## src/rtl/calc_entry_controller_if.sv

```systemverilog
// Key-event, ALU handshake and display-facing bus of the calculator entry controller.
// The controller sits on the slave side; the keyboard/ALU/display environment is the master.
interface calc_entry_controller_if;
  logic       key_valid;
  logic [2:0] key_code;
  logic [3:0] key_digit;
  logic       alu_done;
  logic [3:0] a_tens;
  logic [3:0] a_ones;
  logic [3:0] b_tens;
  logic [3:0] b_ones;
  logic [1:0] op;
  logic       alu_start;
  logic [2:0] state;
  logic       err;

  modport master (
    output key_valid, key_code, key_digit, alu_done,
    input  a_tens, a_ones, b_tens, b_ones, op, alu_start, state, err
  );

  modport slave (
    input  key_valid, key_code, key_digit, alu_done,
    output a_tens, a_ones, b_tens, b_ones, op, alu_start, state, err
  );
endinterface

```

## src/rtl/calc_entry_controller.sv

```systemverilog
// Entry sequencer for the two-digit calculator: operand A, operator, operand B,
// ALU start/done handshake with timeout, and result/error display states.
module calc_entry_controller #(
  parameter int TIMEOUT = 1000
) (
  input  logic                     clk,
  input  logic                     rst,
  calc_entry_controller_if.slave   bus
);

  // Handshake: alu_start is a one-cycle pulse in the first EXEC cycle; alu_done is a
  // one-cycle pulse honoured only in a later EXEC cycle, otherwise ignored.
  typedef enum logic [2:0] {
    S_ENTER_A = 3'd0,
    S_ENTER_B = 3'd1,
    S_EXEC    = 3'd2,
    S_SHOW    = 3'd3,
    S_ERROR   = 3'd4
  } state_t;

  localparam logic [2:0] K_DIGIT = 3'd0;
  localparam logic [2:0] K_ADD   = 3'd1;
  localparam logic [2:0] K_SUB   = 3'd2;
  localparam logic [2:0] K_MUL   = 3'd3;
  localparam logic [2:0] K_ENTER = 3'd4;
  localparam logic [2:0] K_BACK  = 3'd5;
  localparam logic [2:0] K_CLEAR = 3'd6;

  localparam logic [15:0] T_LAST = 16'(TIMEOUT - 1);

  state_t      st;
  logic [3:0]  a_tens, a_ones, b_tens, b_ones;
  logic [1:0]  op;
  logic [1:0]  cnt_a, cnt_b;
  logic [15:0] tcnt;
  logic        alu_start;
  logic        err;

  logic       is_digit, is_oper, is_clear;
  logic [1:0] oper_code;

  always_comb begin
    is_digit  = bus.key_valid && (bus.key_code == K_DIGIT) && (bus.key_digit <= 4'd9);
    is_oper   = bus.key_valid && ((bus.key_code == K_ADD) || (bus.key_code == K_SUB) ||
                                  (bus.key_code == K_MUL));
    is_clear  = bus.key_valid && (bus.key_code == K_CLEAR);
    oper_code = bus.key_code[1:0] - 2'd1;
  end

  always_ff @(posedge clk or posedge rst) begin
    if (rst) begin
      st        <= S_ENTER_A;
      a_tens    <= '0;
      a_ones    <= '0;
      b_tens    <= '0;
      b_ones    <= '0;
      op        <= '0;
      cnt_a     <= '0;
      cnt_b     <= '0;
      tcnt      <= '0;
      alu_start <= 1'b0;
      err       <= 1'b0;
    end else begin
      alu_start <= 1'b0;
      if (is_clear) begin
        st     <= S_ENTER_A;
        a_tens <= '0;
        a_ones <= '0;
        b_tens <= '0;
        b_ones <= '0;
        op     <= '0;
        cnt_a  <= '0;
        cnt_b  <= '0;
        tcnt   <= '0;
        err    <= 1'b0;
      end else begin
        case (st)
          S_ENTER_A: begin
            if (is_digit && cnt_a != 2'd2) begin
              a_tens <= a_ones;
              a_ones <= bus.key_digit;
              cnt_a  <= cnt_a + 2'd1;
            end else if (is_oper) begin
              op <= oper_code;
              st <= S_ENTER_B;
            end else if (bus.key_valid && bus.key_code == K_BACK && cnt_a != 2'd0) begin
              a_ones <= a_tens;
              a_tens <= '0;
              cnt_a  <= cnt_a - 2'd1;
            end
          end
          S_ENTER_B: begin
            if (is_digit && cnt_b != 2'd2) begin
              b_tens <= b_ones;
              b_ones <= bus.key_digit;
              cnt_b  <= cnt_b + 2'd1;
            end else if (is_oper && cnt_b == 2'd0) begin
              op <= oper_code;
            end else if (bus.key_valid && bus.key_code == K_BACK) begin
              // Backspacing past an empty B reopens A with its digits and op intact.
              if (cnt_b == 2'd0) begin
                st <= S_ENTER_A;
              end else begin
                b_ones <= b_tens;
                b_tens <= '0;
                cnt_b  <= cnt_b - 2'd1;
              end
            end else if (bus.key_valid && bus.key_code == K_ENTER && cnt_b != 2'd0) begin
              st        <= S_EXEC;
              alu_start <= 1'b1;
              tcnt      <= '0;
            end
          end
          S_EXEC: begin
            // A done coinciding with the start pulse cannot belong to this operation.
            if (bus.alu_done && !alu_start) begin
              st <= S_SHOW;
            end else if (tcnt == T_LAST) begin
              st  <= S_ERROR;
              err <= 1'b1;
            end else begin
              tcnt <= tcnt + 16'd1;
            end
          end
          S_SHOW, S_ERROR: begin
            if (is_digit) begin
              st     <= S_ENTER_A;
              a_tens <= '0;
              a_ones <= bus.key_digit;
              b_tens <= '0;
              b_ones <= '0;
              op     <= '0;
              cnt_a  <= 2'd1;
              cnt_b  <= '0;
              tcnt   <= '0;
              err    <= 1'b0;
            end
          end
          default: begin
            st  <= S_ERROR;
            err <= 1'b1;
          end
        endcase
      end
    end
  end

  assign bus.a_tens    = a_tens;
  assign bus.a_ones    = a_ones;
  assign bus.b_tens    = b_tens;
  assign bus.b_ones    = b_ones;
  assign bus.op        = op;
  assign bus.alu_start = alu_start;
  assign bus.state     = st;
  assign bus.err       = err;

endmodule

```

## src/flat_wrapper.sv

```systemverilog
// flat-port wrapper written by rule: the top's interface ports become plain ports
module calc_entry_controller_flat 
#(
  parameter int TIMEOUT = 1000
)
  (clk, rst, bus_key_valid, bus_key_code, bus_key_digit, bus_alu_done, bus_a_tens, bus_a_ones, bus_b_tens, bus_b_ones, bus_op, bus_alu_start, bus_state, bus_err);
  calc_entry_controller_if bus_i ();
  input  logic clk;
  input  logic rst;
  input wire logic [$bits(bus_i.key_valid)-1:0] bus_key_valid;
  input wire logic [$bits(bus_i.key_code)-1:0] bus_key_code;
  input wire logic [$bits(bus_i.key_digit)-1:0] bus_key_digit;
  input wire logic [$bits(bus_i.alu_done)-1:0] bus_alu_done;
  output wire logic [$bits(bus_i.a_tens)-1:0] bus_a_tens;
  output wire logic [$bits(bus_i.a_ones)-1:0] bus_a_ones;
  output wire logic [$bits(bus_i.b_tens)-1:0] bus_b_tens;
  output wire logic [$bits(bus_i.b_ones)-1:0] bus_b_ones;
  output wire logic [$bits(bus_i.op)-1:0] bus_op;
  output wire logic [$bits(bus_i.alu_start)-1:0] bus_alu_start;
  output wire logic [$bits(bus_i.state)-1:0] bus_state;
  output wire logic [$bits(bus_i.err)-1:0] bus_err;
  assign bus_i.key_valid = bus_key_valid;
  assign bus_i.key_code = bus_key_code;
  assign bus_i.key_digit = bus_key_digit;
  assign bus_i.alu_done = bus_alu_done;
  assign bus_a_tens = bus_i.a_tens;
  assign bus_a_ones = bus_i.a_ones;
  assign bus_b_tens = bus_i.b_tens;
  assign bus_b_ones = bus_i.b_ones;
  assign bus_op = bus_i.op;
  assign bus_alu_start = bus_i.alu_start;
  assign bus_state = bus_i.state;
  assign bus_err = bus_i.err;
  calc_entry_controller #(.TIMEOUT(TIMEOUT)) u_core (.clk(clk), .rst(rst), .bus(bus_i));
endmodule
```

## config.mk

```make
export PLATFORM = ihp-sg13g2
export DESIGN_NAME = calc_entry_controller_flat
export DESIGN_NICKNAME = d
export VERILOG_FILES = /design/src/rtl/calc_entry_controller_if.sv /design/src/rtl/calc_entry_controller.sv /design/src/flat_wrapper.sv
export SDC_FILE = /design/constraint.sdc
export NUM_CORES = 1
export LEC_CHECK = 0
export BUFFER_PORTS_ARGS = -buffer_cell sg13g2_buf_2
export CAP_MARGIN = 20
export CORE_ASPECT_RATIO = 1.75
export CORE_UTILIZATION = 49
export DETAILED_ROUTE_END_ITERATION = 16
export PLACE_DENSITY = 0.81
export SYNTH_ARGS = -nofsm -noshare
export SYNTH_HDL_FRONTEND = slang
export SYNTH_SLANG_ARGS = --single-unit
export TNS_END_PERCENT = 100
```

## constraint.sdc

```tcl
create_clock -name clk -period 2.7 [get_ports clk]
set_input_delay 0.135 -clock clk [delete_from_list [all_inputs] [get_ports clk]]
set_output_delay 0.135 -clock clk [all_outputs]
set_load 0.05 [all_outputs]
```

## ihp-sg13g2_excerpts/config.mk

```make
# Some lines of ihp-sg13g2/config.mk
# The design's config.mk overrides what is set with ?=.
export DONT_USE_CELLS += \
sg13g2_lgcp_1 \
sg13g2_sighold \
sg13g2_slgcp_1 \
sg13g2_dfrbp_2
export IO_PLACER_V ?= Metal2
export IO_PLACER_H ?= Metal3
export MIN_ROUTING_LAYER    ?= Metal2
export MAX_ROUTING_LAYER    ?= Metal5
```

## ihp-sg13g2_excerpts/tech.lef

```lef
# Some lines of ihp-sg13g2/lef/sg13g2_tech.lef
LAYER Metal2
  TYPE ROUTING ;
  DIRECTION VERTICAL ;
  PITCH 0.48 ;
  WIDTH 0.20 ;
END Metal2
LAYER Metal3
  TYPE ROUTING ;
  DIRECTION HORIZONTAL ;
  PITCH 0.42 ;
  WIDTH 0.20 ;
END Metal3
LAYER Metal4
  TYPE ROUTING ;
  DIRECTION VERTICAL ;
  PITCH 0.48 ;
  WIDTH 0.20 ;
END Metal4
LAYER Metal5
  TYPE ROUTING ;
  DIRECTION HORIZONTAL ;
  PITCH 0.42 ;
  WIDTH 0.20 ;
END Metal5
# Some lines of ihp-sg13g2/lef/sg13g2_stdcell.lef
SITE CoreSite
  CLASS CORE ;
  SIZE 0.48 BY 3.78 ;
END CoreSite
```

## ihp-sg13g2_excerpts/setRC.tcl

```tcl
# Some lines of ihp-sg13g2/setRC.tcl
# Resistance in kohm and capacitance in pF, per um of wire. Final timing uses extracted values instead.
set_layer_rc -layer Metal2 -resistance 2.53519E-03 -capacitance 1.69121E-04
set_layer_rc -layer Metal3 -resistance 1.54329E-03 -capacitance 1.82832E-04
set_layer_rc -layer Metal4 -resistance 6.31424E-04 -capacitance 1.66454E-04
set_layer_rc -layer Metal5 -resistance 6.84051E-04 -capacitance 8.57431E-05
set_wire_rc -signal -resistance 2.07259E-03 -capacitance 1.73072E-04
set_wire_rc -clock -resistance 2.48603E-03 -capacitance 1.44812E-04
```

## ihp-sg13g2_excerpts/cells.lib

```liberty
/* Excerpt of the cell library that the flow read, with its values unchanged. It holds, for a
   selection of cell families, the type with the most instances after synthesis of the first run.
   Some cells of the worst setup path after layout of the first run are included. Some of that
   path's arcs have their delay table, with only the index points near the path's slews and loads.
   Where several tables fit an arc's edges, the slowest sets its delay; tables that set no delay on
   this path are left out. Further tables are examples, with their first few index points only.
   Other cells, attributes and tables are omitted. */
/* ihp-sg13g2/lib/sg13g2_stdcell_typ_1p20V_25C.lib */
library (sg13g2_stdcell_typ_1p20V_25C) {
  delay_model : table_lookup;
  capacitive_load_unit (1,pf);
  leakage_power_unit : "1pW";
  time_unit : "1ns";
  voltage_unit : "1V";
  nom_temperature : 25;
  nom_voltage : 1.2;
  operating_conditions (sg13g2_stdcell_typ_1p20V_25C) {
    process : 1;
    temperature : 25;
    voltage : 1.2;
  }
  lu_table_template (TIMING_DELAY_7x7ds1) {
    variable_1 : input_net_transition;
    variable_2 : total_output_net_capacitance;
  }
  power_lut_template (passive_POWER_7x1ds1) {
    variable_1 : input_transition_time;
  }
  cell (sg13g2_a21oi_1) {
    area : 9.072;
    cell_leakage_power : 114.477;
    pin (Y) {
      direction : "output";
      function : "!((A1*A2)+B1)";
    }
    pin (A1) {
      direction : "input";
      capacitance : 0.00301392;
    }
    pin (A2) {
      direction : "input";
      capacitance : 0.00304949;
    }
    pin (B1) {
      direction : "input";
      capacitance : 0.00287829;
    }
  }
  cell (sg13g2_a221oi_1) {
    area : 14.5152;
    pin (Y) {
      direction : "output";
      function : "!((A1*A2)+(B1*B2)+C1)";
      timing () {
        related_pin : "A1";
        timing_sense : negative_unate;
        timing_type : combinational;
        when : "(A2 * B1 * !B2 * !C1)";
        cell_rise (TIMING_DELAY_7x7ds1) {
          index_1 ("0.0186, 0.0966, 0.174");
          index_2 ("0.001, 0.0234, 0.039");
          values ( \
            "0.10679, 0.30735, 0.444921", \
            "0.135137, 0.3378, 0.475713", \
            "0.154811, 0.360753, 0.498959" \
          );
        }
      }
    }
    pin (A1) {
      direction : "input";
      capacitance : 0.00296655;
    }
    pin (A2) {
      direction : "input";
      capacitance : 0.00300247;
    }
    pin (B1) {
      direction : "input";
      capacitance : 0.00292453;
    }
    pin (B2) {
      direction : "input";
      capacitance : 0.00302059;
    }
    pin (C1) {
      direction : "input";
      capacitance : 0.0028559;
    }
  }
  cell (sg13g2_buf_1) {
    area : 7.2576;
    pin (X) {
      direction : "output";
      function : "A";
      timing () {
        related_pin : "A";
        timing_sense : positive_unate;
        timing_type : combinational;
        cell_rise (TIMING_DELAY_7x7ds1) {
          index_1 ("0.0186, 0.0966, 0.174, 0.3294, 0.6408");
          index_2 ("0.001, 0.0234, 0.039");
          values ( \
            "0.0497009, 0.115315, 0.158891", \
            "0.0829743, 0.149228, 0.192875", \
            "0.103788, 0.170779, 0.214343", \
            "0.132908, 0.202704, 0.246186", \
            "0.172056, 0.249008, 0.292117" \
          );
        }
      }
    }
    pin (A) {
      direction : "input";
      capacitance : 0.00226339;
    }
  }
  cell (sg13g2_dfrbpq_1) {
    area : 48.9888;
    cell_leakage_power : 510.516;
    pin (Q) {
      direction : "output";
      function : "IQ";
      timing () {
        related_pin : "CLK";
        timing_sense : non_unate;
        timing_type : rising_edge;
        cell_rise (TIMING_DELAY_7x7ds1) {
          index_1 ("0.0186, 0.0966");
          index_2 ("0.001, 0.0234");
          values ( \
            "0.156312, 0.221556", \
            "0.193883, 0.259702" \
          );
        }
      }
    }
    pin (CLK) {
      direction : "input";
      capacitance : 0.00276968;
      internal_power () {
        rise_power (passive_POWER_7x1ds1) {
          index_1 ("0.0186, 0.0966");
          values ( \
            "0.0110468, 0.0106605" \
          );
        }
      }
    }
    pin (D) {
      direction : "input";
      capacitance : 0.00141962;
    }
    pin (RESET_B) {
      direction : "input";
      capacitance : 0.00508666;
    }
    ff (IQ,IQN) {
      clear : "RESET_B'";
      clocked_on : "CLK";
      next_state : "D";
    }
  }
  cell (sg13g2_mux2_1) {
    area : 18.144;
    cell_leakage_power : 246.339;
    pin (X) {
      direction : "output";
      function : "(!S*A0)+(S*A1)";
    }
    pin (A0) {
      direction : "input";
      capacitance : 0.00278055;
    }
    pin (A1) {
      direction : "input";
      capacitance : 0.00288461;
    }
    pin (S) {
      direction : "input";
      capacitance : 0.00505031;
    }
  }
  cell (sg13g2_nand2_1) {
    area : 7.2576;
    cell_leakage_power : 81.2456;
    pin (Y) {
      direction : "output";
      function : "!(A*B)";
      timing () {
        related_pin : "B";
        timing_sense : negative_unate;
        timing_type : combinational;
        cell_fall (TIMING_DELAY_7x7ds1) {
          index_1 ("0.0966, 0.174");
          index_2 ("0.001, 0.0234, 0.039");
          values ( \
            "0.0596944, 0.16506, 0.229528", \
            "0.0739712, 0.196359, 0.264002" \
          );
        }
      }
    }
    pin (A) {
      direction : "input";
      capacitance : 0.00288593;
    }
    pin (B) {
      direction : "input";
      capacitance : 0.00297812;
    }
  }
  cell (sg13g2_nor2_1) {
    area : 7.2576;
    cell_leakage_power : 82.9235;
    pin (Y) {
      direction : "output";
      function : "!(A+B)";
    }
    pin (A) {
      direction : "input";
      capacitance : 0.00304068;
    }
    pin (B) {
      direction : "input";
      capacitance : 0.00291906;
    }
  }
}
```

Use of the excerpt's cells after synthesis of the first run

Instances and area:

| library cell     | number | area of all instances (um^2) |
|---|---|---|
| dfrbpq_1         | 43     | 2,106.5 |
| nand2_1          | 29     | 210.5 |
| mux2_1           | 25     | 453.6 |
| a21oi_1          | 25     | 226.8 |
| nor2_1           | 22     | 159.7 |
| a221oi_1         | 3      | 43.5 |
| buf_1            | 2      | 14.5 |
| other types (23) | 154    | 1,516.8 |
| total            | 303    | 4,731.9 |

Slew, load and delay along the final worst setup path of the first run

Loads are pin plus wire capacitance. Wire resistance can move a delay away from a plain table lookup.

Path kind: flip-flop to flip-flop
Clock arrival at the launching flip-flop: 0.2276 ns

Arc by arc:

| library cell | timing arc | transitions  | input wire delay (ns) | slew at the input (ns) | fanout | load (pF) | arc delay (ns) |
|---|---|---|---|---|---|---|---|
| dfrbpq_1     | CLK to Q   | rise to rise | 0.0000                | 0.0430                 | 3      | 0.0177    | 0.2168 |
| buf_1        | A to X     | rise to rise | 0.0002                | 0.0798                 | 8      | 0.0328    | 0.1681 |
| nor2b_2      | B_N to Y   | rise to rise | 0.0001                | 0.1395                 | 3      | 0.0202    | 0.1872 |
| nand2_1      | B to Y     | rise to fall | 0.0006                | 0.1115                 | 3      | 0.0144    | 0.1276 |
| a21o_1       | B1 to X    | fall to fall | 0.0001                | 0.1063                 | 2      | 0.0103    | 0.1526 |
| a221oi_1     | A1 to Y    | fall to rise | 0.0001                | 0.0484                 | 7      | 0.0288    | 0.3665 |
| buf_1        | A to X     | rise to rise | 0.0002                | 0.4103                 | 8      | 0.0349    | 0.2462 |
| buf_1        | A to X     | rise to rise | 0.0009                | 0.1494                 | 8      | 0.0321    | 0.1879 |
| a21oi_1      | A1 to Y    | rise to fall | 0.0004                | 0.1369                 | 1      | 0.0030    | 0.0885 |
| a21o_1       | B1 to X    | fall to fall | 0.0000                | 0.0580                 | 1      | 0.0041    | 0.1156 |

Arrival time: 2.0873 ns
Data required time: 2.8171 ns
Path slack: 0.7298 ns

==> results of run 1 <==
-- per-layer routing --
| metal | part of all wire (%) | GRT usage (%) | up-vias |
|---|---|---|---|
| Metal3 | 35 | 8.82 | 81 |
| Metal2 | 58 | 22.5 | 1052 |
| Metal5 | 0 | 0 | - |
| Metal1 | - | - | 1189 |
| Metal4 | 6.5 | 0.473 | 0 |
-- area by class of cell --
class	count	area, sq um
fill	558	4310
inverter	20	109
timing repair buffer	50	423
multi-input combinational	230	2400
clock inverter	5	27.2
clock buffer	9	131
sequential	43	2110
-- final timing paths --
kind,from,end,slack [ps],cells after the start
setup / recovery,u_core.bus.state[1],u_core.tcnt[7],730,9
hold / removal,bus_key_code[0],u_core.bus.op[0],190,3
setup reg to reg,u_core.bus.state[1],u_core.tcnt[7],730,9
hold reg to reg,u_core.tcnt[9],u_core.tcnt[9],290,2
max in group asynchronous,rst,u_core.tcnt[0],1710,5
min in group asynchronous,rst,u_core.bus.a_tens[1],240,2
-- worst register-to-register path, stage by stage (launching register included) --
cell	delay, ps
sg13g2_dfrbpq_1	220
sg13g2_buf_1	170
sg13g2_nor2b_2	190
sg13g2_nand2_1	130
sg13g2_a21o_1	150
sg13g2_a221oi_1	370
sg13g2_buf_1	250
sg13g2_buf_1	190
sg13g2_a21oi_1	90
sg13g2_a21o_1	120
-- stage by stage --
stage          instance area [sq um]  setup WS [ps]
2_1_floorplan                   4730           1220
5_1_grt                         5190            517
3_3_place_gp                    5030            777
6_report                        5190            730
3_5_place_dp                    5030            760
4_1_cts                         5190            746
-- layout by cell type (no fill, tap or decap), types with 14 or more instances in the layout --
cell	Yosys	final
sg13g2_a21o_1	18	18
sg13g2_a21oi_1	25	25
sg13g2_and2_1	15	15
sg13g2_buf_1	2	17
sg13g2_buf_2	5	33
sg13g2_dfrbpq_1	43	43
sg13g2_inv_1	20	25
sg13g2_mux2_1	25	25
sg13g2_nand2_1	29	29
sg13g2_nand3_1	14	14
sg13g2_nor2_1	22	22
-- power by group through the flow --
stage	Combinational (mW)	Sequential, mW	Clock [mW]
2_1_floorplan	0.507	1.15	0
3_3_place_gp	0.734	1.07	0
3_5_place_dp	0.742	1.07	0
4_1_cts	0.744	1.06	0.285
5_1_grt	0.810	1.07	0.310
6_report	0.747	1.06	0.274
-- synth_stat cells, types with 5 or more instances --
cell type	instances	share of area (%)
sg13g2_nand3_1	14	2.7
sg13g2_nand2_1	29	4.4
sg13g2_inv_1	20	2.3
sg13g2_nor3_1	11	2.1
sg13g2_buf_2	5	0.96
sg13g2_a21oi_1	25	4.8
sg13g2_o21ai_1	10	1.9
sg13g2_a21o_1	18	4.8
sg13g2_nand2b_1	11	2.1
sg13g2_mux2_1	25	9.6
sg13g2_or2_1	7	1.3
sg13g2_nand4_1	8	1.8
sg13g2_nor2_1	22	3.4
sg13g2_and2_1	15	2.9
sg13g2_dfrbpq_1	43	45
sg13g2_nor2b_1	10	1.9
-- logic make-up (layout without fill, tap and decap cells) --
logic type      count (synthesis)  count (layout)  synth area share (%)
compound gates                 58              58                  12.9
buf+inv                        30              84                  4.87
mux                            25              25                  9.59
simple gates                  147             147                  28.1
flops                          43              43                  44.5
-- state kept, by name, indices dropped and copies added (netlist names) --
signal and cells:
u_core.bus.op 2, u_core.cnt_a 2, u_core.tcnt 16, u_core.bus.a_tens 4
u_core.bus.b_tens 4, u_core.cnt_b 2, u_core.bus.state 3, u_core.bus.err 1
u_core.bus.b_ones 4, u_core.bus.a_ones 4, u_core.bus.alu_start 1
==> flow_results.xml, run 1 <==
<?xml version="1.0" encoding="UTF-8"?>
<metrics>
  <group name="worst_setup_path">
    <metric name="crit_chain" unit="">buf_1 -&gt; nor2b_2 -&gt; nand2_1 -&gt; a21o_1 -&gt; a221oi_1 -&gt; buf_1 -&gt; buf_1 -&gt; a21oi_1 -&gt; a21o_1</metric>
    <metric name="criticalPathCategory" unit="">reg2reg</metric>
    <metric name="crit_required" unit="ps">2820</metric>
    <metric name="worst_path_largest_cell_delay" unit="ps">370</metric>
    <metric name="cpMaxStageDelayCell" unit="">sg13g2_a221oi_1</metric>
    <metric name="path_delay_family" unit="">compound AO/OA/AOI/OAI gates</metric>
    <metric name="worstPathArrival" unit="ps">2090</metric>
    <metric name="worst_path_most_repeated_cell" unit="">sg13g2_buf_1</metric>
    <metric name="path_buf_inv" unit="">3</metric>
    <metric name="setup.worst_path.end_class" unit="">register</metric>
    <metric name="critical_path_maximum_fanout" unit="">8</metric>
    <metric name="start_kind" unit="">register</metric>
  </group>
  <group name="yosys">
    <metric name="postSynthNetCount" unit="">314</metric>
    <metric name="synth.ff_latch_count" unit="">43</metric>
    <metric name="synth.lib_cells_used.distinct" unit="">30</metric>
    <metric name="synth_sequential_area_ratio" unit="%">44.5</metric>
    <metric name="netlist_area" unit="sq um">4730</metric>
    <metric name="synth_ff_type" unit="">sg13g2_dfrbpq_1</metric>
    <metric name="syn_avg_cell_area" unit="sq um">15.6</metric>
    <metric name="post_synth_inst_count" unit="">303</metric>
    <metric name="yosys_warnings" unit="">1</metric>
  </group>
  <group name="clock_network">
    <metric name="insertion_delay" unit="ps">230</metric>
    <metric name="cts_resized" unit="">0</metric>
    <metric name="h_tree_lvls" unit="">3</metric>
    <metric name="cts_bufs_inserted" unit="">9</metric>
    <metric name="tritoncts_num_sinks" unit="">43</metric>
    <metric name="cts.reportedPaths.clkPinSlew" unit="ps">50</metric>
    <metric name="postCtsHoldBufs" unit="">0</metric>
    <metric name="post-cts-setup-buffer-count" unit="">0</metric>
    <metric name="cts_root_buffer" unit="">sg13g2_buf_4</metric>
    <metric name="cts_tree" unit="">built</metric>
    <metric name="clk_path_buf_depth" unit="">2</metric>
  </group>
  <group name="final_layout">
    <metric name="stdcell_count" unit="">357</metric>
    <metric name="area.growth.synth_to_final" unit="%">9.70</metric>
    <metric name="design.final.nets" unit="">365</metric>
    <metric name="layout.core_utilization" unit="%">54.6</metric>
    <metric name="num_antenna_cells" unit="">0</metric>
    <metric name="drive_above_1_share" unit="%">14.0</metric>
  </group>
  <group name="power">
    <metric name="switchingPower" unit="uW">650</metric>
    <metric name="power.clock.fraction" unit="%">13.2</metric>
    <metric name="power_switching_share" unit="%">31.2</metric>
    <metric name="power_density" unit="nW/um^2">401</metric>
    <metric name="totalPowerFinal" unit="mW">2.08</metric>
    <metric name="internal_power" unit="mW">1.43</metric>
    <metric name="power_leakage" unit="nW">289</metric>
    <metric name="vdd_ir_drop_max" unit="V">0.00324</metric>
    <metric name="comb_power_share" unit="%">35.9</metric>
    <metric name="seqPwrFrac" unit="%">50.9</metric>
  </group>
  <group name="floorplan">
    <metric name="tapCellCount" unit="">0</metric>
    <metric name="floorplan.die_area" unit="sq um">18000</metric>
    <metric name="core" unit="sq um">9500</metric>
    <metric name="dieHeight" unit="um">165</metric>
    <metric name="fp.dieW" unit="um">109</metric>
    <metric name="floorplan.io_pins" unit="">34</metric>
    <metric name="core.rowCount" unit="">34</metric>
    <metric name="initial_utilization" unit="%">49.8</metric>
  </group>
  <group name="sta">
    <metric name="worst_pin_slew" unit="ps">454</metric>
    <metric name="fmaxAchievable" unit="GHz">0.508</metric>
    <metric name="slew_viol_final" unit="">0</metric>
    <metric name="rsz_0062_raised_after_global_routing" unit="">no</metric>
    <metric name="hold_slack" unit="ps">187</metric>
    <metric name="fanout_violations" unit="">0</metric>
    <metric name="finalHoldViolCount" unit="">0</metric>
    <metric name="timing.max_slew.rel_slack" unit="%">81.9</metric>
    <metric name="post-route-min-period" unit="ps">1970</metric>
    <metric name="final-setup-viol-count" unit="">0</metric>
    <metric name="clock_skew" unit="ps">2.94</metric>
    <metric name="fin_crit_sh" unit="%">73.0</metric>
    <metric name="final.setup.tns" unit="ps">0</metric>
  </group>
  <group name="global_route">
    <metric name="number_of_global_route_vias_before_repair" unit="">2246</metric>
    <metric name="maximum_number_of_pins_on_one_net_before_global_route_repair" unit="">9</metric>
    <metric name="global_route_usage_sum" unit="%">7.38</metric>
    <metric name="grt_first_pass_wirelength" unit="um">14600</metric>
    <metric name="grt_overflow" unit="">0</metric>
    <metric name="grt_antenna_before_repair" unit="">0</metric>
  </group>
  <group name="placed_design">
    <metric name="dp_cells" unit="">343</metric>
    <metric name="port_buffers" unit="">33</metric>
    <metric name="gp_congestion" unit="">0.493</metric>
    <metric name="place_hpwl" unit="um">7080</metric>
  </group>
  <group name="run_status">
    <metric name="run_status" unit="">completed</metric>
  </group>
  <group name="min_path">
    <metric name="worst_hold_path_type" unit="">in2reg</metric>
  </group>
  <group name="drt">
    <metric name="postRouteWirelength" unit="um">8940</metric>
    <metric name="route.detailed.drc" unit="">0</metric>
    <metric name="metal2_length" unit="um">5180</metric>
    <metric name="routedWlPerCell" unit="um">25.0</metric>
    <metric name="route.antenna.remaining_nets" unit="">0</metric>
    <metric name="metal4_wirelength_from_detailed_routing" unit="um">585</metric>
    <metric name="drc_violation_total_after_the_first_tritonroute_iteration" unit="">241</metric>
    <metric name="detail_route.vias_per_cell" unit="">6.50</metric>
    <metric name="drt_first_pass_iters" unit="">4</metric>
    <metric name="vias" unit="">2322</metric>
    <metric name="metal3WireLength" unit="um">3170</metric>
  </group>
  <group name="run">
    <metric name="cap_viol_max_count" unit="">0</metric>
  </group>
</metrics>
(Power assumes the default switching activity.)
==> inputs of run 2 (changes only) <==
PLACE_DENSITY = 0.84   (was 0.81)
clock period = 1.77 ns   (was 2.7 ns; I/O delays follow)
==> run 2 against run 1 <==
Net effect: die area stayed put; global-route usage hardly changed; cell area up 1.0%; combinational power up 53%; non-clock buffer count rose by 7; highest routed layer unchanged.
==> flow_results.xml, run 2 (synthesis gave the netlist of run 1 again) <==
<?xml version="1.0" encoding="UTF-8"?>
<metrics>
  <group name="run_status">
    <metric name="run_status" unit="">completed</metric>
  </group>
  <group name="clock_network">
    <metric name="tritoncts_num_sinks" unit="">43</metric>
    <metric name="cts_bufs_inserted" unit="">9</metric>
    <metric name="h_tree_lvls" unit="">3</metric>
    <metric name="cts.reportedPaths.clkPinSlew" unit="ps">50</metric>
    <metric name="clk_path_buf_depth" unit="">2</metric>
    <metric name="cts_resized" unit="">0</metric>
    <metric name="cts_tree" unit="">built</metric>
    <metric name="post-cts-setup-buffer-count" unit="">0</metric>
    <metric name="insertion_delay" unit="ps">230</metric>
    <metric name="cts_root_buffer" unit="">sg13g2_buf_4</metric>
    <metric name="postCtsHoldBufs" unit="">0</metric>
  </group>
  <group name="global_route">
    <metric name="number_of_global_route_vias_before_repair" unit="">2290</metric>
    <metric name="maximum_number_of_pins_on_one_net_before_global_route_repair" unit="">9</metric>
    <metric name="grt_overflow" unit="">0</metric>
    <metric name="global_route_usage_sum" unit="%">7.41</metric>
    <metric name="grt_antenna_before_repair" unit="">0</metric>
    <metric name="grt_first_pass_wirelength" unit="um">14700</metric>
  </group>
  <group name="placed_design">
    <metric name="port_buffers" unit="">33</metric>
    <metric name="pre_cts_slack" unit="ps">200</metric>
    <metric name="gp_congestion" unit="">0.498</metric>
    <metric name="dp_cells" unit="">350</metric>
    <metric name="place_hpwl" unit="um">7080</metric>
  </group>
  <group name="drt">
    <metric name="drt_first_pass_iters" unit="">5</metric>
    <metric name="vias" unit="">2390</metric>
    <metric name="routedWlPerCell" unit="um">24.3</metric>
    <metric name="postRouteWirelength" unit="um">8840</metric>
    <metric name="detail_route.vias_per_cell" unit="">6.57</metric>
    <metric name="route.detailed.drc" unit="">0</metric>
    <metric name="drc_violation_total_after_the_first_tritonroute_iteration" unit="">202</metric>
    <metric name="route.antenna.remaining_nets" unit="">0</metric>
  </group>
  <group name="power">
    <metric name="seqPwrFrac" unit="%">51.0</metric>
    <metric name="switchingPower" unit="uW">985</metric>
    <metric name="internal_power" unit="mW">2.19</metric>
    <metric name="vdd_ir_drop_max" unit="V">0.00942</metric>
    <metric name="power_density" unit="nW/um^2">606</metric>
    <metric name="power_switching_share" unit="%">31.0</metric>
    <metric name="power.clock.fraction" unit="%">13.1</metric>
    <metric name="comb_power_share" unit="%">35.9</metric>
    <metric name="power_leakage" unit="nW">285</metric>
  </group>
  <group name="final_layout">
    <metric name="num_antenna_cells" unit="">0</metric>
    <metric name="register_with_the_most_flip_flops" unit="">u_core.tcnt</metric>
    <metric name="drive_above_1_share" unit="%">14.3</metric>
    <metric name="area.growth.synth_to_final" unit="%">10.9</metric>
    <metric name="stdcell_count" unit="">364</metric>
    <metric name="fillCellCount" unit="">551</metric>
    <metric name="commonest_non_fill_non_tap_cells_in_the_layout" unit="">sg13g2_dfrbpq_1 (43), sg13g2_buf_2 (35), sg13g2_nand2_1 (29)</metric>
    <metric name="design.final.nets" unit="">372</metric>
    <metric name="largest_reg_flops" unit="">16</metric>
    <metric name="layout_commonest_cell" unit="">sg13g2_dfrbpq_1</metric>
  </group>
  <group name="worst_setup_path">
    <metric name="crit_required" unit="ps">1880</metric>
    <metric name="criticalPathCategory" unit="">reg2reg</metric>
    <metric name="crit_chain" unit="">nor2b_2 -&gt; a22oi_1 -&gt; nor2_2 -&gt; a221oi_1 -&gt; buf_1 -&gt; buf_1 -&gt; a21o_1 -&gt; mux2_1</metric>
    <metric name="setup.worst_path.end_class" unit="">register</metric>
    <metric name="start_kind" unit="">register</metric>
    <metric name="critical_path_maximum_fanout" unit="">8</metric>
    <metric name="worst_path_largest_cell_delay" unit="ps">290</metric>
    <metric name="worstPathArrival" unit="ps">1690</metric>
    <metric name="worst_path_most_repeated_cell" unit="">sg13g2_buf_1</metric>
    <metric name="cpMaxStageDelayCell" unit="">sg13g2_dfrbpq_1</metric>
  </group>
  <group name="sta">
    <metric name="timing.max_slew.rel_slack" unit="%">86.6</metric>
    <metric name="final.setup.tns" unit="ps">0</metric>
    <metric name="rsz_0062_raised_after_global_routing" unit="">no</metric>
    <metric name="finalHoldViolCount" unit="">0</metric>
    <metric name="fin_crit_sh" unit="%">89.1</metric>
    <metric name="hold_slack" unit="ps">136</metric>
    <metric name="post-route-min-period" unit="ps">1580</metric>
    <metric name="worst_pin_slew" unit="ps">337</metric>
    <metric name="timing.final.ws_setup" unit="ps">193</metric>
    <metric name="slew_viol_final" unit="">0</metric>
    <metric name="clock_skew" unit="ps">5.23</metric>
    <metric name="fmaxAchievable" unit="GHz">0.634</metric>
    <metric name="fanout_violations" unit="">0</metric>
    <metric name="final-setup-viol-count" unit="">0</metric>
  </group>
  <group name="floorplan">
    <metric name="initial_utilization" unit="%">49.8</metric>
    <metric name="core.rowCount" unit="">34</metric>
    <metric name="floorplan.die_area" unit="sq um">18000</metric>
    <metric name="fp.dieW" unit="um">109</metric>
    <metric name="tapCellCount" unit="">0</metric>
    <metric name="dieHeight" unit="um">165</metric>
    <metric name="core" unit="sq um">9500</metric>
    <metric name="floorplan.io_pins" unit="">34</metric>
  </group>
  <group name="min_path">
    <metric name="worst_hold_path_type" unit="">in2reg</metric>
  </group>
  <group name="run">
    <metric name="cap_viol_max_count" unit="">0</metric>
  </group>
</metrics>
-- run 2: through the flow --
| step | total power [mW] | instance area [sq um] | utilization [%] |
|---|---|---|---|
| global placement | 2.75 | 5090 | 53.6 |
| CTS | 3.19 | 5250 | 55.2 |
| finish | 3.18 | 5250 | 55.2 |
| detailed placement | 2.78 | 5090 | 53.6 |
| global route | 3.36 | 5250 | 55.2 |
| floorplan | 2.53 | 4730 | - |
-- run 2: power groups by stage --
stage	sequential [mW]	clock [mW]	combinational [mW]
final	1.62	0.416	1.14
after global placement	1.64	0	1.11
after floorplan	1.75	0	0.773
after CTS	1.62	0.428	1.14
after detailed placement	1.64	0	1.14
after global routing	1.64	0.466	1.25
-- run 2: layout make-up --
cell class | count | area, sq um | share of cell area, %
inverters | 20 | 109 | 2.08
clock inverters | 5 | 27.2 | 0.519
repair buffers | 57 | 477 | 9.10
clock buffers | 9 | 131 | 2.49
flip-flops and latches | 43 | 2110 | 40.2
multi-input cells | 230 | 2400 | 45.7
-- run 2: worst paths after layout --
path                                           from  cells past startpoint  slack (ps)              endpoint
worst max-delay path            u_core.bus.state[0]                      8         190   u_core.bus.state[1]
worst min-delay path                bus_key_code[1]                      3         140  u_core.bus.alu_start
worst max register to register  u_core.bus.state[0]                      8         190   u_core.bus.state[1]
worst min register to register       u_core.tcnt[9]                      2         310        u_core.tcnt[9]
max in group asynchronous                       rst                      4        1100   u_core.bus.state[2]
min in group asynchronous                       rst                      2         180        u_core.tcnt[3]
-- run 2: worst max-delay path: cells and delay by family (launching register included) --
family	cells	cell delay, ps
buffers and inverters	2	330
and+or+nand+nor	2	350
muxes	1	110
DFF	1	290
AOI/OAI and AO/OA	3	380
-- run 2: routing by layer --
metal	GRT usage [%]	up-vias	wire length (um)
Metal1	-	1206	-
Metal2	23.4	1079	4980
Metal3	8.57	105	3160
Metal4	0.0278	0	701
Metal5	0	-	0
==> inputs of run 3 (changes only) <==
--- a/config.mk
+++ b/config.mk
@@ -9,6 +9,9 @@
 export CAP_MARGIN = 20
+export CELL_PAD_IN_SITES_DETAIL_PLACEMENT = 0
+export CELL_PAD_IN_SITES_GLOBAL_PLACEMENT = 1
 export CORE_ASPECT_RATIO = 1.75
-export CORE_UTILIZATION = 49
+export CORE_UTILIZATION = 42
 export DETAILED_ROUTE_END_ITERATION = 16
-export PLACE_DENSITY = 0.84
+export GPL_ROUTABILITY_DRIVEN = 0
+export PLACE_DENSITY = 0.89
 export SYNTH_ARGS = -nofsm -noshare
--- a/constraint.sdc
+++ b/constraint.sdc
@@ -3,2 +3,2 @@
 set_output_delay 0.0885 -clock clk [all_outputs]
-set_load 0.05 [all_outputs]
+set_load 0.02 [all_outputs]
==> run 3 against run 2 <==
Net effect: fmax increased by 2.3%; die area increased by 12%; via count decreased by 2.4%; cell area increased by 0.21%; sequential power about the same; power decreased by 2.4%.
==> flow_results.xml, run 3 (synthesis gave the netlist of run 1 again) <==
<?xml version="1.0" encoding="UTF-8"?>
<metrics>
  <group name="sta">
    <metric name="post-route-min-period" unit="ps">1540</metric>
    <metric name="fin_crit_sh" unit="%">87.1</metric>
    <metric name="timing.max_slew.rel_slack" unit="%">86.2</metric>
    <metric name="slew_viol_final" unit="">0</metric>
    <metric name="rsz_0062_raised_after_global_routing" unit="">no</metric>
    <metric name="hold_slack" unit="ps">137</metric>
    <metric name="fmaxAchievable" unit="GHz">0.649</metric>
    <metric name="worst_pin_slew" unit="ps">345</metric>
    <metric name="fanout_violations" unit="">0</metric>
    <metric name="final.setup.tns" unit="ps">0</metric>
    <metric name="finalHoldViolCount" unit="">0</metric>
    <metric name="clock_skew" unit="ps">7.84</metric>
    <metric name="final-setup-viol-count" unit="">0</metric>
  </group>
  <group name="global_route">
    <metric name="grt_antenna_before_repair" unit="">0</metric>
    <metric name="global_route_usage_sum" unit="%">6.65</metric>
    <metric name="maximum_number_of_pins_on_one_net_before_global_route_repair" unit="">9</metric>
    <metric name="number_of_global_route_vias_before_repair" unit="">2301</metric>
    <metric name="grt_overflow" unit="">0</metric>
    <metric name="grt_first_pass_wirelength" unit="um">15100</metric>
  </group>
  <group name="floorplan">
    <metric name="floorplan.die_area" unit="sq um">20200</metric>
    <metric name="initial_utilization" unit="%">43.6</metric>
    <metric name="floorplan.io_pins" unit="">34</metric>
    <metric name="dieHeight" unit="um">175</metric>
    <metric name="core.rowCount" unit="">36</metric>
    <metric name="tapCellCount" unit="">0</metric>
    <metric name="fp.dieW" unit="um">115</metric>
    <metric name="core" unit="sq um">10800</metric>
  </group>
  <group name="final_layout">
    <metric name="final_cell_area" unit="sq um">5260</metric>
    <metric name="num_antenna_cells" unit="">0</metric>
    <metric name="stdcell_count" unit="">365</metric>
    <metric name="largest_reg_flops" unit="">16</metric>
    <metric name="register_with_the_most_flip_flops" unit="">u_core.tcnt</metric>
    <metric name="area.growth.synth_to_final" unit="%">11.1</metric>
    <metric name="drive_above_1_share" unit="%">14.0</metric>
    <metric name="layout_commonest_cell" unit="">sg13g2_dfrbpq_1</metric>
    <metric name="design.final.nets" unit="">373</metric>
    <metric name="fillCellCount" unit="">675</metric>
    <metric name="commonest_non_fill_non_tap_cells_in_the_layout" unit="">sg13g2_dfrbpq_1 (43), sg13g2_buf_2 (33), sg13g2_nand2_1 (29)</metric>
  </group>
  <group name="power">
    <metric name="totalPowerFinal" unit="mW">3.10</metric>
    <metric name="vdd_ir_drop_max" unit="V">0.00466</metric>
    <metric name="power_density" unit="nW/um^2">591</metric>
    <metric name="power_leakage" unit="nW">364</metric>
  </group>
  <group name="placed_design">
    <metric name="port_buffers" unit="">33</metric>
    <metric name="dp_cells" unit="">350</metric>
    <metric name="dpl-instance-area" unit="sq um">5090</metric>
    <metric name="place_hpwl" unit="um">7380</metric>
  </group>
  <group name="clock_network">
    <metric name="clk_path_buf_depth" unit="">2</metric>
    <metric name="insertion_delay" unit="ps">230</metric>
    <metric name="cts_root_buffer" unit="">sg13g2_buf_4</metric>
    <metric name="tritoncts_num_sinks" unit="">43</metric>
    <metric name="cts_bufs_inserted" unit="">9</metric>
    <metric name="cts.reportedPaths.clkPinSlew" unit="ps">50</metric>
    <metric name="cts_tree" unit="">built</metric>
    <metric name="h_tree_lvls" unit="">3</metric>
  </group>
  <group name="worst_setup_path">
    <metric name="worstPathArrival" unit="ps">1660</metric>
    <metric name="start_kind" unit="">register</metric>
    <metric name="setup.worst_path.start" unit="">u_core.bus.state[1]</metric>
    <metric name="critical_path.reg2reg.endpoint" unit="">u_core.tcnt[15]</metric>
    <metric name="path_delay_family" unit="">compound AO/OA/AOI/OAI gates</metric>
    <metric name="timing.reg2reg.worst_path_depth" unit="">8</metric>
    <metric name="critical_path_maximum_fanout" unit="">7</metric>
    <metric name="cpMaxStageDelayCell" unit="">sg13g2_dfrbpq_1</metric>
    <metric name="setup.worst_path.end_class" unit="">register</metric>
    <metric name="path_buf_inv" unit="">2</metric>
    <metric name="criticalPathCategory" unit="">reg2reg</metric>
    <metric name="crit_end" unit="">u_core.tcnt[15]</metric>
    <metric name="timing.reg2reg.setup_slack" unit="ps">230</metric>
    <metric name="worst_path_largest_cell_delay" unit="ps">260</metric>
    <metric name="crit_chain" unit="">nor2b_2 -&gt; nand2_1 -&gt; a21o_1 -&gt; a221oi_1 -&gt; buf_1 -&gt; buf_1 -&gt; a21oi_1 -&gt; a21o_1</metric>
    <metric name="crit_required" unit="ps">1890</metric>
    <metric name="r2r_start" unit="">u_core.bus.state[1]</metric>
    <metric name="critical_path_depth" unit="">8</metric>
  </group>
  <group name="drt">
    <metric name="routedWlPerCell" unit="um">25.2</metric>
    <metric name="postRouteWirelength" unit="um">9200</metric>
    <metric name="route.detailed.drc" unit="">0</metric>
    <metric name="detail_route.vias_per_cell" unit="">6.39</metric>
    <metric name="vias" unit="">2333</metric>
    <metric name="drc_violation_total_after_the_first_tritonroute_iteration" unit="">193</metric>
    <metric name="drt_first_pass_iters" unit="">4</metric>
    <metric name="route.antenna.remaining_nets" unit="">0</metric>
  </group>
  <group name="run_status">
    <metric name="run_status" unit="">completed</metric>
  </group>
  <group name="min_path">
    <metric name="worst_hold_path_type" unit="">in2reg</metric>
  </group>
  <group name="run">
    <metric name="cap_viol_max_count" unit="">0</metric>
  </group>
</metrics>
-- run 3: cell count changes in the layout (fill, tap and decap cells not counted) --
cell	change
sg13g2_buf_2	-2
sg13g2_buf_4	+1
sg13g2_buf_1	+2
-- run 3: worst min-delay path by stage --
| stage | startpoint | endpoint | cells past startpoint |
|---|---|---|---|
| after floorplan | bus_key_code[1] | u_core.bus.alu_start | 2 |
| after global placement | u_core.tcnt[9] | u_core.tcnt[9] | 2 |
| after detailed placement | u_core.tcnt[9] | u_core.tcnt[9] | 2 |
| after CTS | bus_key_code[1] | u_core.bus.alu_start | 3 |
| after global routing | bus_key_code[1] | u_core.bus.alu_start | 3 |
| final | bus_key_code[1] | u_core.bus.alu_start | 3 |
-- run 3: final cells by class --
cell class	count	area, sq um	area share (%)
multi-input combinational	230	2400	45.6
timing repair buffer	58	488	9.29
clock buffer	9	131	2.49
inverter	20	109	2.07
clock inverter	5	27.2	0.518
sequential	43	2110	40.1
-- run 3: power by group --
part	internal [mW]	switching [mW]
clock	0.195	0.226
combinational	0.486	0.578
sequential	1.52	0.102
total	2.20	0.906
-- run 3: metrics by stage --
step / util, % / worst slack, ps
2_1_floorplan: - / 420
3_3_place_gp: 47.0 / 238
3_5_place_dp: 47.0 / 173
4_1_cts: 48.4 / 161
5_1_grt: 48.5 / 48.3
6_report: 48.5 / 229
-- run 3: worst register-to-register path, stage by stage (launching register included) --
cell and delay (ps):
sg13g2_dfrbpq_1 260, sg13g2_nor2b_2 170, sg13g2_nand2_1 110, sg13g2_a21o_1 140
sg13g2_a221oi_1 170, sg13g2_buf_1 180, sg13g2_buf_1 180, sg13g2_a21oi_1 100
sg13g2_a21o_1 120
-- run 3: timing repair --
item,in CTS,in global routing
setup buffers,0,1
gates resized for setup,0,0
hold buffers,0,0
endpoints found under the setup margin,0,1
-- run 3: layer usage --
metal / vias to the layer above / routed length, um / global-route usage, % / part of all wire [%]
Metal1: 1204 / - / - / -
Metal2: 1028 / 5250 / 20.4 / 57
Metal3: 101 / 3200 / 7.95 / 35
Metal4: 0 / 747 / 0 / 8.1
Metal5: - / 0 / 0 / 0
